## config.mk

```make
export PLATFORM = asap7
export DESIGN_NAME = logic_axi4_stream_to_avalon_st_multichannel
export DESIGN_NICKNAME = d
export VERILOG_FILES = /design/src/rtl/logic_axi4_stream_to_avalon_st_multichannel.sv
export SDC_FILE = /design/constraint.sdc
export NUM_CORES = 1
export LEC_CHECK = 0
export BUFFER_PORTS_ARGS = -buffer_cell BUFx4_ASAP7_75t_R
export CAP_MARGIN = 20
export CELL_PAD_IN_SITES_DETAIL_PLACEMENT = 1
export CELL_PAD_IN_SITES_GLOBAL_PLACEMENT = 1
export CORE_ASPECT_RATIO = 2
export CORE_UTILIZATION = 30
export CORNER = BC
export CTS_CLUSTER_SIZE = 40
export DETAILED_ROUTE_END_ITERATION = 7
export PLACE_DENSITY_LB_ADDON = 0.1
export SYNTH_ARGS = -nofsm -noshare
export SYNTH_HDL_FRONTEND = slang
export SYNTH_SLANG_ARGS = --single-unit
```

## constraint.sdc

```tcl
# times in ps, capacitances in fF
create_clock -name aclk -period 285 [get_ports aclk]
set_clock_uncertainty 15 [all_clocks]
set_input_delay 57 -clock aclk [delete_from_list [all_inputs] [get_ports aclk]]
set_output_delay 57 -clock aclk [all_outputs]
set_load 2 [all_outputs]
```

## src/rtl/logic_axi4_stream_to_avalon_st_multichannel.sv

```systemverilog
`default_nettype none
// ============================================================================
// Module      : logic_axi4_stream_to_avalon_st_multichannel
// Description : AXI4-Stream (interleaved TID channels) to Avalon-ST bridge
//               with a 2-entry skid FIFO and per-channel SOP tracking.
// Revision    : 1.0 - initial release
// ============================================================================
module logic_axi4_stream_to_avalon_st_multichannel #(
    parameter int TDATA_BYTES = 4,
    parameter int TID_WIDTH   = 2,
    parameter int TUSER_WIDTH = 1,
    parameter int ERROR_WIDTH = 2,
    parameter int EMPTY_WIDTH = (TDATA_BYTES < 2) ? 1 : $clog2(TDATA_BYTES)
) (
    input  logic                       aclk,
    input  logic                       areset,
    input  logic                       rx_tvalid,
    output logic                       rx_tready,
    input  logic [TDATA_BYTES*8-1:0]   rx_tdata,
    input  logic [TDATA_BYTES-1:0]     rx_tkeep,
    input  logic                       rx_tlast,
    input  logic [TID_WIDTH-1:0]       rx_tid,
    input  logic [TUSER_WIDTH-1:0]     rx_tuser,
    output logic                       tx_valid,
    input  logic                       tx_ready,
    output logic [TDATA_BYTES*8-1:0]   tx_data,
    output logic                       tx_startofpacket,
    output logic                       tx_endofpacket,
    output logic [TID_WIDTH-1:0]       tx_channel,
    output logic [ERROR_WIDTH-1:0]     tx_error,
    output logic [EMPTY_WIDTH-1:0]     tx_empty
);

    localparam int c_DATA_W   = TDATA_BYTES * 8;
    localparam int c_CHANNELS = 1 << TID_WIDTH;
    localparam int c_ENT_W    = c_DATA_W + TID_WIDTH + ERROR_WIDTH + EMPTY_WIDTH + 2;
    localparam logic [EMPTY_WIDTH-1:0] c_BYTES_E     = EMPTY_WIDTH'(TDATA_BYTES);
    localparam logic [EMPTY_WIDTH-1:0] c_EMPTY_SAT   = EMPTY_WIDTH'(TDATA_BYTES - 1);
    localparam logic [TDATA_BYTES-1:0] c_KEEP_ONE    = TDATA_BYTES'(1);

    logic [c_ENT_W-1:0]     r_mem [2];
    logic                   r_wr_ptr;
    logic                   r_rd_ptr;
    logic [1:0]             r_count;
    logic                   r_ready;
    logic [c_CHANNELS-1:0]  r_in_packet;

    logic                   w_accept;
    logic                   w_null;
    logic                   w_push;
    logic                   w_pop;
    logic [1:0]             w_count_next;
    logic [c_DATA_W-1:0]    w_data;
    logic [EMPTY_WIDTH:0]   w_ones;
    logic [EMPTY_WIDTH-1:0] w_empty;
    logic [TDATA_BYTES-1:0] w_keep_p1;
    logic [ERROR_WIDTH-1:0] w_err;
    logic                   w_sop;
    logic [c_ENT_W-1:0]     w_entry;

    assign w_accept = rx_tvalid & r_ready;
    assign w_null   = ~(|rx_tkeep) & ~rx_tlast;
    assign w_push   = w_accept & ~w_null;
    assign w_pop    = (r_count != 2'd0) & tx_ready;

    always_comb begin
        w_count_next = r_count;
        case ({w_push, w_pop})
            2'b10:   w_count_next = r_count + 2'd1;
            2'b01:   w_count_next = r_count - 2'd1;
            default: w_count_next = r_count;
        endcase
    end

    // Beat formatting happens at acceptance so the FIFO holds ready-to-send Avalon beats
    always_comb begin
        w_data = '0;
        w_ones = '0;
        for (int i = 0; i < TDATA_BYTES; i++) begin
            w_data[(TDATA_BYTES-1-i)*8 +: 8] = rx_tdata[i*8 +: 8];
            w_ones = w_ones + {{EMPTY_WIDTH{1'b0}}, rx_tkeep[i]};
        end

        w_empty = '0;
        if (rx_tlast) begin
            if (w_ones == '0)
                w_empty = c_EMPTY_SAT;
            else
                w_empty = c_BYTES_E - w_ones[EMPTY_WIDTH-1:0];
        end

        // keep is contiguous from byte 0 exactly when keep & (keep+1) == 0
        w_keep_p1 = rx_tkeep + c_KEEP_ONE;
        w_err     = '0;
        w_err[0]  = |rx_tuser;
        if (rx_tlast)
            w_err[1] = (rx_tkeep == '0) | ((rx_tkeep & w_keep_p1) != '0);
        else
            w_err[1] = ~(&rx_tkeep);

        w_sop   = ~r_in_packet[rx_tid];
        w_entry = {w_data, rx_tid, w_err, w_empty, w_sop, rx_tlast};
    end

    always_ff @(posedge aclk) begin
        if (areset) begin
            r_mem[0]    <= '0;
            r_mem[1]    <= '0;
            r_wr_ptr    <= 1'b0;
            r_rd_ptr    <= 1'b0;
            r_count     <= 2'd0;
            r_ready     <= 1'b0;
            r_in_packet <= '0;
        end else begin
            if (w_push) begin
                r_mem[r_wr_ptr]     <= w_entry;
                r_wr_ptr            <= ~r_wr_ptr;
                r_in_packet[rx_tid] <= ~rx_tlast;
            end
            if (w_pop)
                r_rd_ptr <= ~r_rd_ptr;
            r_count <= w_count_next;
            r_ready <= (w_count_next != 2'd2);
        end
    end

    assign rx_tready = r_ready;
    assign tx_valid  = (r_count != 2'd0);
    assign {tx_data, tx_channel, tx_error, tx_empty, tx_startofpacket, tx_endofpacket} = r_mem[r_rd_ptr];

endmodule
`default_nettype wire

```

==> results of run 1 <==
-- power by group through the flow --
stage | registers, mW | logic, mW | clock network [mW]
after global routing | 0.514 | 0.215 | 0.365
after global placement | 0.533 | 0.204 | 0
after detailed placement | 0.533 | 0.205 | 0
after CTS | 0.513 | 0.208 | 0.353
after floorplan | 0.530 | 0.132 | 0
final | 0.513 | 0.205 | 0.348
-- registers in the layout, summed over array words and instances (netlist names), named ones only --
| register | count |
|---|---|
| r_wr_ptr | 1 |
| r_count | 2 |
| r_in_packet | 4 |
| rx_tready | 1 |
| r_rd_ptr | 1 |
| r_mem | 80 |
-- area by class of cell --
type	count	area (um2)	share of cell area [%]
clock inverters	2	0.146	0.193
flip-flops and latches	90	26.3	34.8
well taps	148	4.32	5.71
multi-input cells	261	28.4	37.7
clock buffers	14	1.97	2.61
inverters	83	3.63	4.81
repair buffers	105	10.8	14.3
-- synth_stat cells --
library cell,number
AND2x2,3
AND3x1,5
AND4x1,6
AND5x1,2
AO21x1,39
AO221x1,2
AO22x1,3
AO22x2,30
AOI211x1,4
AOI21x1,3
AOI221x1,1
BUFx2,28
BUFx3,5
BUFx4f,1
BUFx6f,4
DFFHQNx1,90
INVx1,83
MAJx2,1
NAND2x1,43
NAND3x2,1
NOR2x1,3
OA211x2,37
OA21x2,45
OAI21x1,7
OAI22x1,7
OR2x2,1
OR3x1,10
OR3x2,1
OR4x1,3
OR5x2,1
XNOR2x2,3
-- cell families (layout without fill, tap and decap cells) --
group                    count (synthesis)  count (layout)
AO/OA/AOI/OAI                          178             178
flip-flops                              90              90
buffers and inverters                  121             204
adder cells (fa/ha/maj)                  1               1
AND/OR/NAND/NOR                         79              79
XOR/XNOR                                 3               3
-- layer usage --
layer  vias up  GRT usage (%)
M1        1763              -
M2        2421           13.5
M3         154           14.4
M4          48           1.65
M5           0           2.62
M6           0              0
M7           -              0
-- final timing paths --
| check | startpoint | endpoint | cells after the start |
|---|---|---|---|
| worst max-delay path | flip-flop | tx_data[28] | 4 |
| worst min-delay path | rx_tdata[11] | r_mem[0][27]$_SDFFCE_PN0P_ | 2 |
| worst max register to register | rx_tready$_SDFF_PP0_ | r_mem[0][4]$_SDFFCE_PN0P_ | 5 |
| worst min register to register | r_mem[0][0]$_SDFFCE_PN0P_ | r_mem[0][0]$_SDFFCE_PN0P_ | 1 |
-- what timing repair did --
item | CTS | global route
endpoints found under the hold margin | 0 | 0
setup endpoints to repair | 1 | 0
setup buffers | 3 | 0
==> results.sh, run 1 <==
export IMPL_core_um2=202
export IMPL_root_buffer="BUFx4"
export IMPL_maxCapViolations=0
export IMPL_p_sw_mw=0.273
export IMPL_wl_m4_um=73
export IMPL_die_x_um=12.1
export IMPL_finalCriticalPeriod_ps=264
export IMPL_die_y_um=22.2
export IMPL_mostFrequentLayoutCells="BUFx4 (94), DFFHQNx1 (89), INVx1 (83)"
export IMPL_area_growth_pct=22.8
export IMPL_cts_tree="built"
export IMPL_synth_avg_cell_area_um2=0.130
export IMPL_ys_types=31
export IMPL_fin_nets=594
export IMPL_grt_max_degree=41
export IMPL_p_leak_nw=48.8
export IMPL_regToRegSetupSlack_ps=74
export IMPL_ys_ff_latch=90
export IMPL_gr_total_overflow=0
export IMPL_ys_warnings_count=1
export IMPL_cpPeakStageDelay_ps=53
export IMPL_dp_hpwl_mm=1.05
export IMPL_slew_headroom_pct=72.7
export IMPL_worst_slack_ps=21.5
export IMPL_finalPower_mw=1.07
export IMPL_cp_required_ps=213
export IMPL_drive_gt1_share_pct=44.1
export IMPL_cts_buffers=9
export IMPL_powerDensity_nw_per_um2=14100
export IMPL_worst_path_buf_inv=2
export IMPL_vias=4386
export IMPL_critical_path_top_delay_family="flip-flops"
export IMPL_hold_ws_ps=8.82
export IMPL_tns_ps=0
export IMPL_fin_crit_sh_pct=92.5
export IMPL_cp_data_arrival_time_ps=192
export IMPL_viasPerCell=6.24
export IMPL_wl_mm=1.46
export IMPL_gp_congestion=0.502
export IMPL_dpl_cell_area_um2=73.1
export IMPL_post_place_ws_ps=9.40
export IMPL_firstDrtPassIters=3
export IMPL_layoutNonFillerInstCount=703
export IMPL_htreeDepth=3
export IMPL_synth_comb_area_leader="compound AO/OA/AOI/OAI gates"
export IMPL_synth_compound_area_share_pct=33.3
export IMPL_row_count=74
export IMPL_synth_top_area_cell="DFFHQNx1"
export IMPL_synthXorXnorAreaFrac_pct=0.782
export IMPL_pwr_share_comb_pct=19.2
export IMPL_holdBufCountCts=0
export IMPL_seq_power_share_pct=48.1
export IMPL_cts_resized=0
export IMPL_clockBufferDepth=2
export IMPL_yosysSeqAreaShare_pct=42.7
export IMPL_grt_usage_pct=6.65
export IMPL_crit_path_max_fanout=28
export IMPL_worst_path_max_delay_cell="DFFHQNx2"
export IMPL_drc=0
export IMPL_dp_cells=684
export IMPL_synth_area_leaders="DFFHQNx1 (43%), OA21x2 (7.5%), AO22x2 (7.1%)"
export IMPL_syn_inst=472
export IMPL_clkSlewWorstSetupHoldPaths_ps=22
export IMPL_clock_latency_ps=48
export IMPL_grt_pass1_wl_mm=2.27
export IMPL_p_clk_share_pct=32.7
export IMPL_peakVddDrop_mv=4.00
export IMPL_slew_viol_final=0
export IMPL_drt_m2_wl_um=559
export IMPL_status="completed"
export IMPL_hold_viol=0
export IMPL_drt_iter0_drc=75
export IMPL_rsz0062_at_grt="false"
export IMPL_end_kind="output port"
export IMPL_clock_sinks=90
export IMPL_critical_path_cell_chain="BUFx6f > NAND2x1 > OA21x2 > BUFx4"
export IMPL_post_route_cell_area_um2=75.5
export IMPL_intPower_mw=0.793
export IMPL_fmax_mhz=3790
export IMPL_dr_wl_m3_um=773
export IMPL_initial_utilization_pct=30.5
export IMPL_io_pins=86
export IMPL_ant_nets=0
export IMPL_synth_nets=516
export IMPL_diodes=0
export IMPL_yosysTopAreaCellShare_pct=42.7
export IMPL_nFillCells=1216
export IMPL_layout_commonest_cell="BUFx4"
export IMPL_syn_area_um2=61.5
export IMPL_io_buffers=85
export IMPL_synthSimpleGateAreaFrac_pct=12.0
export IMPL_swShare_pct=25.6
export IMPL_hp_class="input port to flip-flop"
export IMPL_synth_adder_area_share_pct=0.213
export IMPL_wl_per_cell_um=2.08
export IMPL_die_area_um2=270
export IMPL_worst_setup_path_type="flip-flop to output port"
export IMPL_grt_pass1_vias=4317
export IMPL_startpoint_type="flip-flop"
export IMPL_report_final_setup_viol=0
export IMPL_top_layer_used="M5"
export IMPL_worst_pin_slew_ps=87.2
export IMPL_utilization_pct=37.4
Note: power is estimated with default switching activity, not from simulation.
==> run 2: changes to the inputs <==
==> constraint.sdc (replaced) <==
# times in ps, capacitances in fF
create_clock -name aclk -period 285 [get_ports aclk]
set_clock_uncertainty 15 [all_clocks]
set_input_delay 14.25 -clock aclk [delete_from_list [all_inputs] [get_ports aclk]]
set_output_delay 14.25 -clock aclk [all_outputs]
set_load 2 [all_outputs]
==> run 2 against run 1 <==
Register-to-register slack improved by 2 ps. Worst hold slack worse by 6.3 ps. Clock power decreased by 27%. Global-route usage rose by 0.63 points. Final area is 13% higher. Critical path depth is the same.
==> results.sh, run 2 (synthesized netlist as in run 1, its figures left out) <==
export IMPL_startpoint_type="flip-flop"
export IMPL_maxCapViolations=0
export IMPL_diodes=0
export IMPL_largest_register="r_mem"
export IMPL_hp_class="input port to flip-flop"
export IMPL_grt_max_degree=49
export IMPL_clkSlewWorstSetupHoldPaths_ps=19
export IMPL_top_regs="r_mem x80, r_in_packet x4, r_count x2"
export IMPL_cpPeakStageDelay_ps=44
export IMPL_p_leak_nw=53.7
export IMPL_grt_usage_pct=7.28
export IMPL_end_kind="output port"
export IMPL_seq_power_share_pct=50.5
export IMPL_dpl_cell_area_um2=72.2
export IMPL_worst_path_max_delay_cell="DFFHQNx2"
export IMPL_clockBufferDepth=2
export IMPL_vias=4980
export IMPL_drive_gt1_share_pct=55.7
export IMPL_die_x_um=12.1
export IMPL_cts_buffers=9
export IMPL_critical_path_cell_chain="BUFx3 > NAND2x1 > OA21x2 > BUFx4"
export IMPL_cp_required_ps=256
export IMPL_post_place_ws_ps=55.6
export IMPL_gp_congestion=0.502
export IMPL_dp_cells=676
export IMPL_row_count=74
export IMPL_core_um2=202
export IMPL_layout_commonest_cell="BUFx2"
export IMPL_tns_ps=0
export IMPL_layoutNonFillerInstCount=848
export IMPL_cts_setup_buffers=0
export IMPL_ant_nets=0
export IMPL_slew_viol_final=0
export IMPL_mostFrequentLayoutCells="BUFx2 (162), BUFx4 (94), DFFHQNx1 (89)"
export IMPL_worst_slack_ps=43.1
export IMPL_fmax_mhz=4130
export IMPL_worstReg2RegStart="rx_tready$_SDFF_PP0_"
export IMPL_nFillCells=1351
export IMPL_hold_viol=0
export IMPL_slew_headroom_pct=61.6
export IMPL_area_growth_pct=38.2
export IMPL_drc=0
export IMPL_root_buffer="BUFx4"
export IMPL_dp_hpwl_um=989
export IMPL_post_route_cell_area_um2=85.0
export IMPL_rsz0062_at_grt="false"
export IMPL_fin_nets=741
export IMPL_cp_data_arrival_time_ps=213
export IMPL_firstDrtPassIters=2
export IMPL_worst_pin_slew_ps=123
export IMPL_clock_sinks=90
export IMPL_htreeDepth=3
export IMPL_wl_mm=1.59
export IMPL_clock_latency_ps=48
export IMPL_report_final_setup_viol=0
export IMPL_r2r_end="r_mem[0][4]$_SDFFCE_PN0P_"
export IMPL_die_area_um2=270
export IMPL_gr_total_overflow=0
export IMPL_crit_path_max_fanout=48
export IMPL_finalCriticalPeriod_ps=242
export IMPL_r2r_cells=6
export IMPL_regToRegSetupSlack_ps=77
export IMPL_viasPerCell=5.87
export IMPL_peakVddDrop_mv=3.20
export IMPL_die_y_um=22.2
export IMPL_initial_utilization_pct=30.5
export IMPL_cts_tree="built"
export IMPL_p_clk_share_pct=25.1
export IMPL_io_buffers=85
export IMPL_grt_pass1_wl_mm=2.52
export IMPL_cp_endpoint="tx_data[5]"
export IMPL_drt_iter0_drc=96
export IMPL_io_pins=86
export IMPL_pwr_share_comb_pct=24.4
export IMPL_cts_resized=0
export IMPL_grt_pass1_vias=5297
export IMPL_swShare_pct=26.7
export IMPL_worst_setup_path_type="flip-flop to output port"
export IMPL_p_sw_mw=0.271
export IMPL_largest_reg_flops=80
export IMPL_wl_per_cell_um=1.87
export IMPL_intPower_mw=0.745
export IMPL_status="completed"
export IMPL_fin_crit_sh_pct=84.9
export IMPL_powerDensity_nw_per_um2=12000
## run 2: cell types whose count changed in the layout (fill, tap and decap cells not counted)
cell,change
BUFx12,-4
BUFx6f,-5
BUFx2,+162
INVx3,-2
BUFx3,-6
## run 2: worst max-delay path: cells and delay by family, from the launching register on
family	cells	cell delay (ps)
simple gates	1	21
buf+inv	2	62
compound gates	1	18
flops	1	44
## run 2: area by class of cell
cell class	count	area, um2	area share [%]
Clock buffer	14	1.33	1.56
Multi-Input combinational cell	261	28.4	33.5
Timing Repair Buffer	252	21.0	24.7
Sequential cell	90	26.3	30.9
Inverter	83	3.63	4.27
Tap cell	148	4.32	5.08
## run 2: worst min-delay path by stage
stage	start	endpoint	slack [ps]	cells after the start
after global routing	rx_tid[1]	r_mem[1][7]$_SDFFCE_PN0P_	0.5	4
after global placement	rx_tdata[17]	r_mem[0][17]$_SDFFCE_PN0P_	20	2
after detailed placement	rx_tdata[17]	r_mem[0][17]$_SDFFCE_PN0P_	20	2
final	rx_tid[1]	r_mem[1][7]$_SDFFCE_PN0P_	3	4
after CTS	rx_tlast	r_mem[1][0]$_SDFFCE_PN0P_	-29	2
after floorplan	rx_tdata[26]	r_mem[0][10]$_SDFFCE_PN0P_	2	1
## run 2: what timing repair did
action,CTS,global route
setup endpoints to repair,0,0
endpoints found under the hold margin,89,19
hold buffers,141,17
## run 2: through the flow
step | hold slack, ps | utilization, % | power, mW
5_1_grt | 0.498 | 42.1 | 1.05
4_1_cts | -29.2 | 41.5 | 1.02
3_5_place_dp | 20.1 | 35.8 | 0.735
2_1_floorplan | 1.72 | - | 0.662
3_3_place_gp | 20.0 | 35.8 | 0.733
6_report | 2.51 | 42.1 | 1.02
## run 2: power groups by stage
stage | clock, mW | sequential (mW) | combinational, mW
global placement | 0 | 0.532 | 0.202
detailed placement | 0 | 0.532 | 0.203
floorplan | 0 | 0.530 | 0.132
finish | 0.255 | 0.514 | 0.248
CTS | 0.261 | 0.514 | 0.245
global route | 0.272 | 0.514 | 0.261
## run 2: per-layer routing
| metal | share of wire (%) | vias to the layer above | wire length (um) | global-route usage, % |
|---|---|---|---|---|
| M6 | 0 | 2 | 0 | 0 |
| M1 | - | 2055 | - | - |
| M7 | 0 | - | 0 | 0 |
| M3 | 54 | 137 | 864 | 16.5 |
| M2 | 38 | 2730 | 597 | 14.1 |
| M4 | 4.2 | 54 | 67 | 1.65 |
| M5 | 3.7 | 2 | 59 | 2.74 |
==> run 3: changes to the inputs <==
--- a/config.mk
+++ b/config.mk
@@ -5,6 +5,7 @@
 export SDC_FILE = /design/constraint.sdc
 export NUM_CORES = 1
 export LEC_CHECK = 0
+export ABC_AREA = 1
 export BUFFER_PORTS_ARGS = -buffer_cell BUFx4_ASAP7_75t_R
 export CAP_MARGIN = 20
 export CELL_PAD_IN_SITES_DETAIL_PLACEMENT = 1
==> constraint.sdc (replaced) <==
# times in ps, capacitances in fF
create_clock -name aclk -period 205 [get_ports aclk]
set_clock_uncertainty 15 [all_clocks]
set_input_delay 10.25 -clock aclk [delete_from_list [all_inputs] [get_ports aclk]]
set_output_delay 10.25 -clock aclk [all_outputs]
set_load 2 [all_outputs]
==> run 3 against run 2 <==
The flow now finishes with violations (setup timing). Combinational power grew to 3.5 times the previous value. Cell count increased by 0.83%. Worst setup slack got worse by 45 ps. Critical path depth rose by 1. Routed wire length decreased by 3.9%. Utilization up 3.5 points.
==> results.sh, run 3 <==
export IMPL_ys_ff_latch=90
export IMPL_area_growth_pct=49.4
export IMPL_hold_start="rx_tdata[22]"
export IMPL_hold_viol=0
export IMPL_drc=0
export IMPL_swShare_pct=32.9
export IMPL_wl_m4_um=57
export IMPL_slew_headroom_pct=72.7
export IMPL_post_place_ws_ps=20.9
export IMPL_crit_path_max_fanout=6
export IMPL_yosysTopAreaCellShare_pct=43.6
export IMPL_row_count=73
export IMPL_ys_types=25
export IMPL_peakVddDrop_mv=6.18
export IMPL_synth_ff_type="DFFHQNx1"
export IMPL_powerDensity_nw_per_um2=24000
export IMPL_grt_max_degree=47
export IMPL_p_leak_nw=54.8
export IMPL_gr_total_overflow=0
export IMPL_intPower_mw=1.45
export IMPL_async_reset_ff_share_pct=0
export IMPL_cpPeakStageDelay_ps=50
export IMPL_cp_required_ps=180
export IMPL_drt_iter0_drc=69
export IMPL_cts_buffers=9
export IMPL_rsz0062_at_grt="true"
export IMPL_gp_congestion=0.507
export IMPL_cts_tree="built"
export IMPL_worst_path_max_delay_cell="DFFHQNx2"
export IMPL_firstDrtPassIters=2
export IMPL_synth_nets=480
export IMPL_root_buffer="BUFx4"
export IMPL_synthMostInstantiatedCell="DFFHQNx1"
export IMPL_syn_area_um2=60.2
export IMPL_largest_reg_flops=80
export IMPL_hp_class="input port to flip-flop"
export IMPL_worst_path_buf_inv=3
export IMPL_fmax_mhz=4840
export IMPL_wl_per_cell_um=1.78
export IMPL_yosysSeqAreaShare_pct=43.6
export IMPL_grt_pass1_vias=4750
export IMPL_worstReg2RegStart="rx_tready$_SDFF_PP0_"
export IMPL_fin_crit_sh_pct=101
export IMPL_report_final_setup_viol=9
export IMPL_die_area_um2=265
export IMPL_cp_data_arrival_time_ps=182
export IMPL_seq_power_share_pct=40.1
export IMPL_io_buffers=85
export IMPL_worst_slack_ps=-1.76
export IMPL_die_y_um=22.0
export IMPL_r2r_cells=7
export IMPL_end_kind="output port"
export IMPL_dr_wl_m3_um=879
export IMPL_syn_inst=436
export IMPL_worst_setup_path_type="flip-flop to output port"
export IMPL_ys_warnings_count=1
export IMPL_pwr_share_comb_pct=39.6
export IMPL_die_x_um=12.0
export IMPL_p_sw_mw=0.711
export IMPL_critical_path_cell_chain="BUFx6f > BUFx16f > NOR2x2 > AO21x1 > BUFx4f"
export IMPL_largest_register="r_mem"
export IMPL_fin_nets=750
export IMPL_core_um2=197
export IMPL_vias=4735
export IMPL_slew_viol_final=0
export IMPL_startpoint_type="flip-flop"
export IMPL_htreeDepth=3
export IMPL_holdPathStages=6
export IMPL_synth_area_leaders="DFFHQNx1 (44%), OAI22x1 (19%), NOR2x1 (7.4%)"
export IMPL_path_depth=5
export IMPL_initial_utilization_pct=30.6
export IMPL_top_layer_used="M5"
export IMPL_dp_hpwl_um=991
export IMPL_synthTopCellsByCount="DFFHQNx1 (90), INVx1 (85), OAI22x1 (80)"
export IMPL_drt_m2_wl_um=541
export IMPL_critical_path_top_delay_family="buffers and inverters"
export IMPL_synth_avg_cell_area_um2=0.138
export IMPL_grt_usage_pct=6.60
export IMPL_synth_top_area_cell="DFFHQNx1"
export IMPL_clkSlewWorstSetupHoldPaths_ps=19
export IMPL_top_regs="r_mem x80, r_in_packet x4, r_count x2"
export IMPL_p_clk_share_pct=20.2
export IMPL_worst_pin_slew_ps=87.5
export IMPL_ant_nets=0
export IMPL_clock_latency_ps=48
export IMPL_wl_mm=1.53
export IMPL_finalPower_mw=2.16
export IMPL_status="finished, violations left"
export IMPL_grt_pass1_wl_mm=2.26
export IMPL_layout_commonest_cell="BUFx2"
export IMPL_mostFrequentLayoutCells="BUFx2 (179), DFFHQNx1 (89), INVx1 (85)"
export IMPL_clockBufferDepth=2
export IMPL_io_pins=86
export IMPL_finalCriticalPeriod_ps=207
export IMPL_drive_gt1_share_pct=49.8
export IMPL_diodes=0
export IMPL_viasPerCell=5.54
export IMPL_clock_sinks=90
export IMPL_maxCapViolations=0
export IMPL_violations="setup timing"
## run 3: final cells by class
| class | count | area (um2) |
|---|---|---|
| inverters | 90 | 4.04 |
| fillers | 1306 | 107 |
| well taps | 146 | 4.26 |
| clock buffers | 13 | 1.74 |
| repair buffers | 288 | 26.3 |
| flip-flops and latches | 90 | 26.3 |
| clock inverters | 1 | 0.0729 |
| multi-input cells | 227 | 27.3 |
## run 3: logic make-up after synthesis
logic type | count (synthesis) | synth area share, %
buf+inv | 119 | 13.5
compound gates | 150 | 30.5
xor+xnor | 1 | 0.266
simple gates | 76 | 12.1
flops | 90 | 43.6
## run 3: power groups by stage
stage	clock network [mW]	registers [mW]	logic, mW
detailed placement	0	0.890	0.629
CTS	0.445	0.864	0.724
finish	0.437	0.867	0.856
global placement	0	0.888	0.626
global route	0.464	0.871	0.897
floorplan	0	0.881	0.489
## run 3: worst paths after layout
path / endpoint / slack [ps]
max reg2reg: r_mem[1][20]$_SDFFCE_PN0P_ / 10
min: r_mem[1][22]$_SDFFCE_PN0P_ / 1
min reg2reg: r_mem[1][29]$_SDFFCE_PN0P_ / 21
max: tx_data[1] / -2
## run 3: metal layers
metal  up-vias  track usage [%]
M7           -                0
M6           0                0
M5           0             2.36
M4          56             1.45
M3         151             15.6
M2        2557             12.3
M1        1971                -
## run 3: metrics by stage
stage	util [%]	hold slack [ps]	area (um2)	setup TNS [ps]	std cells
2_1_floorplan	-	-0.715	60.2	0	436
3_3_place_gp	36.1	13.5	71.0	0	655
3_5_place_dp	36.1	13.3	71.0	0	655
4_1_cts	42.2	-33.7	83.2	-6.84	806
5_1_grt	45.7	0.0563	89.9	-179	855
6_report	45.7	1.02	89.9	-4.14	855
## run 3: tightest hold or removal path, stage by stage
cell and delay (ps):
BUFx2 10, BUFx4 17, BUFx2 13, INVx1 5, BUFx2 14, OAI22x1 7
## run 3: repair_timing
action,in CTS,in global routing
setup buffers,0,3
pin swaps,0,1
resized for setup,9,70
hold buffers,137,40
endpoints found under the hold margin,89,35
endpoints found under the setup margin,40,39
gates cloned,0,6
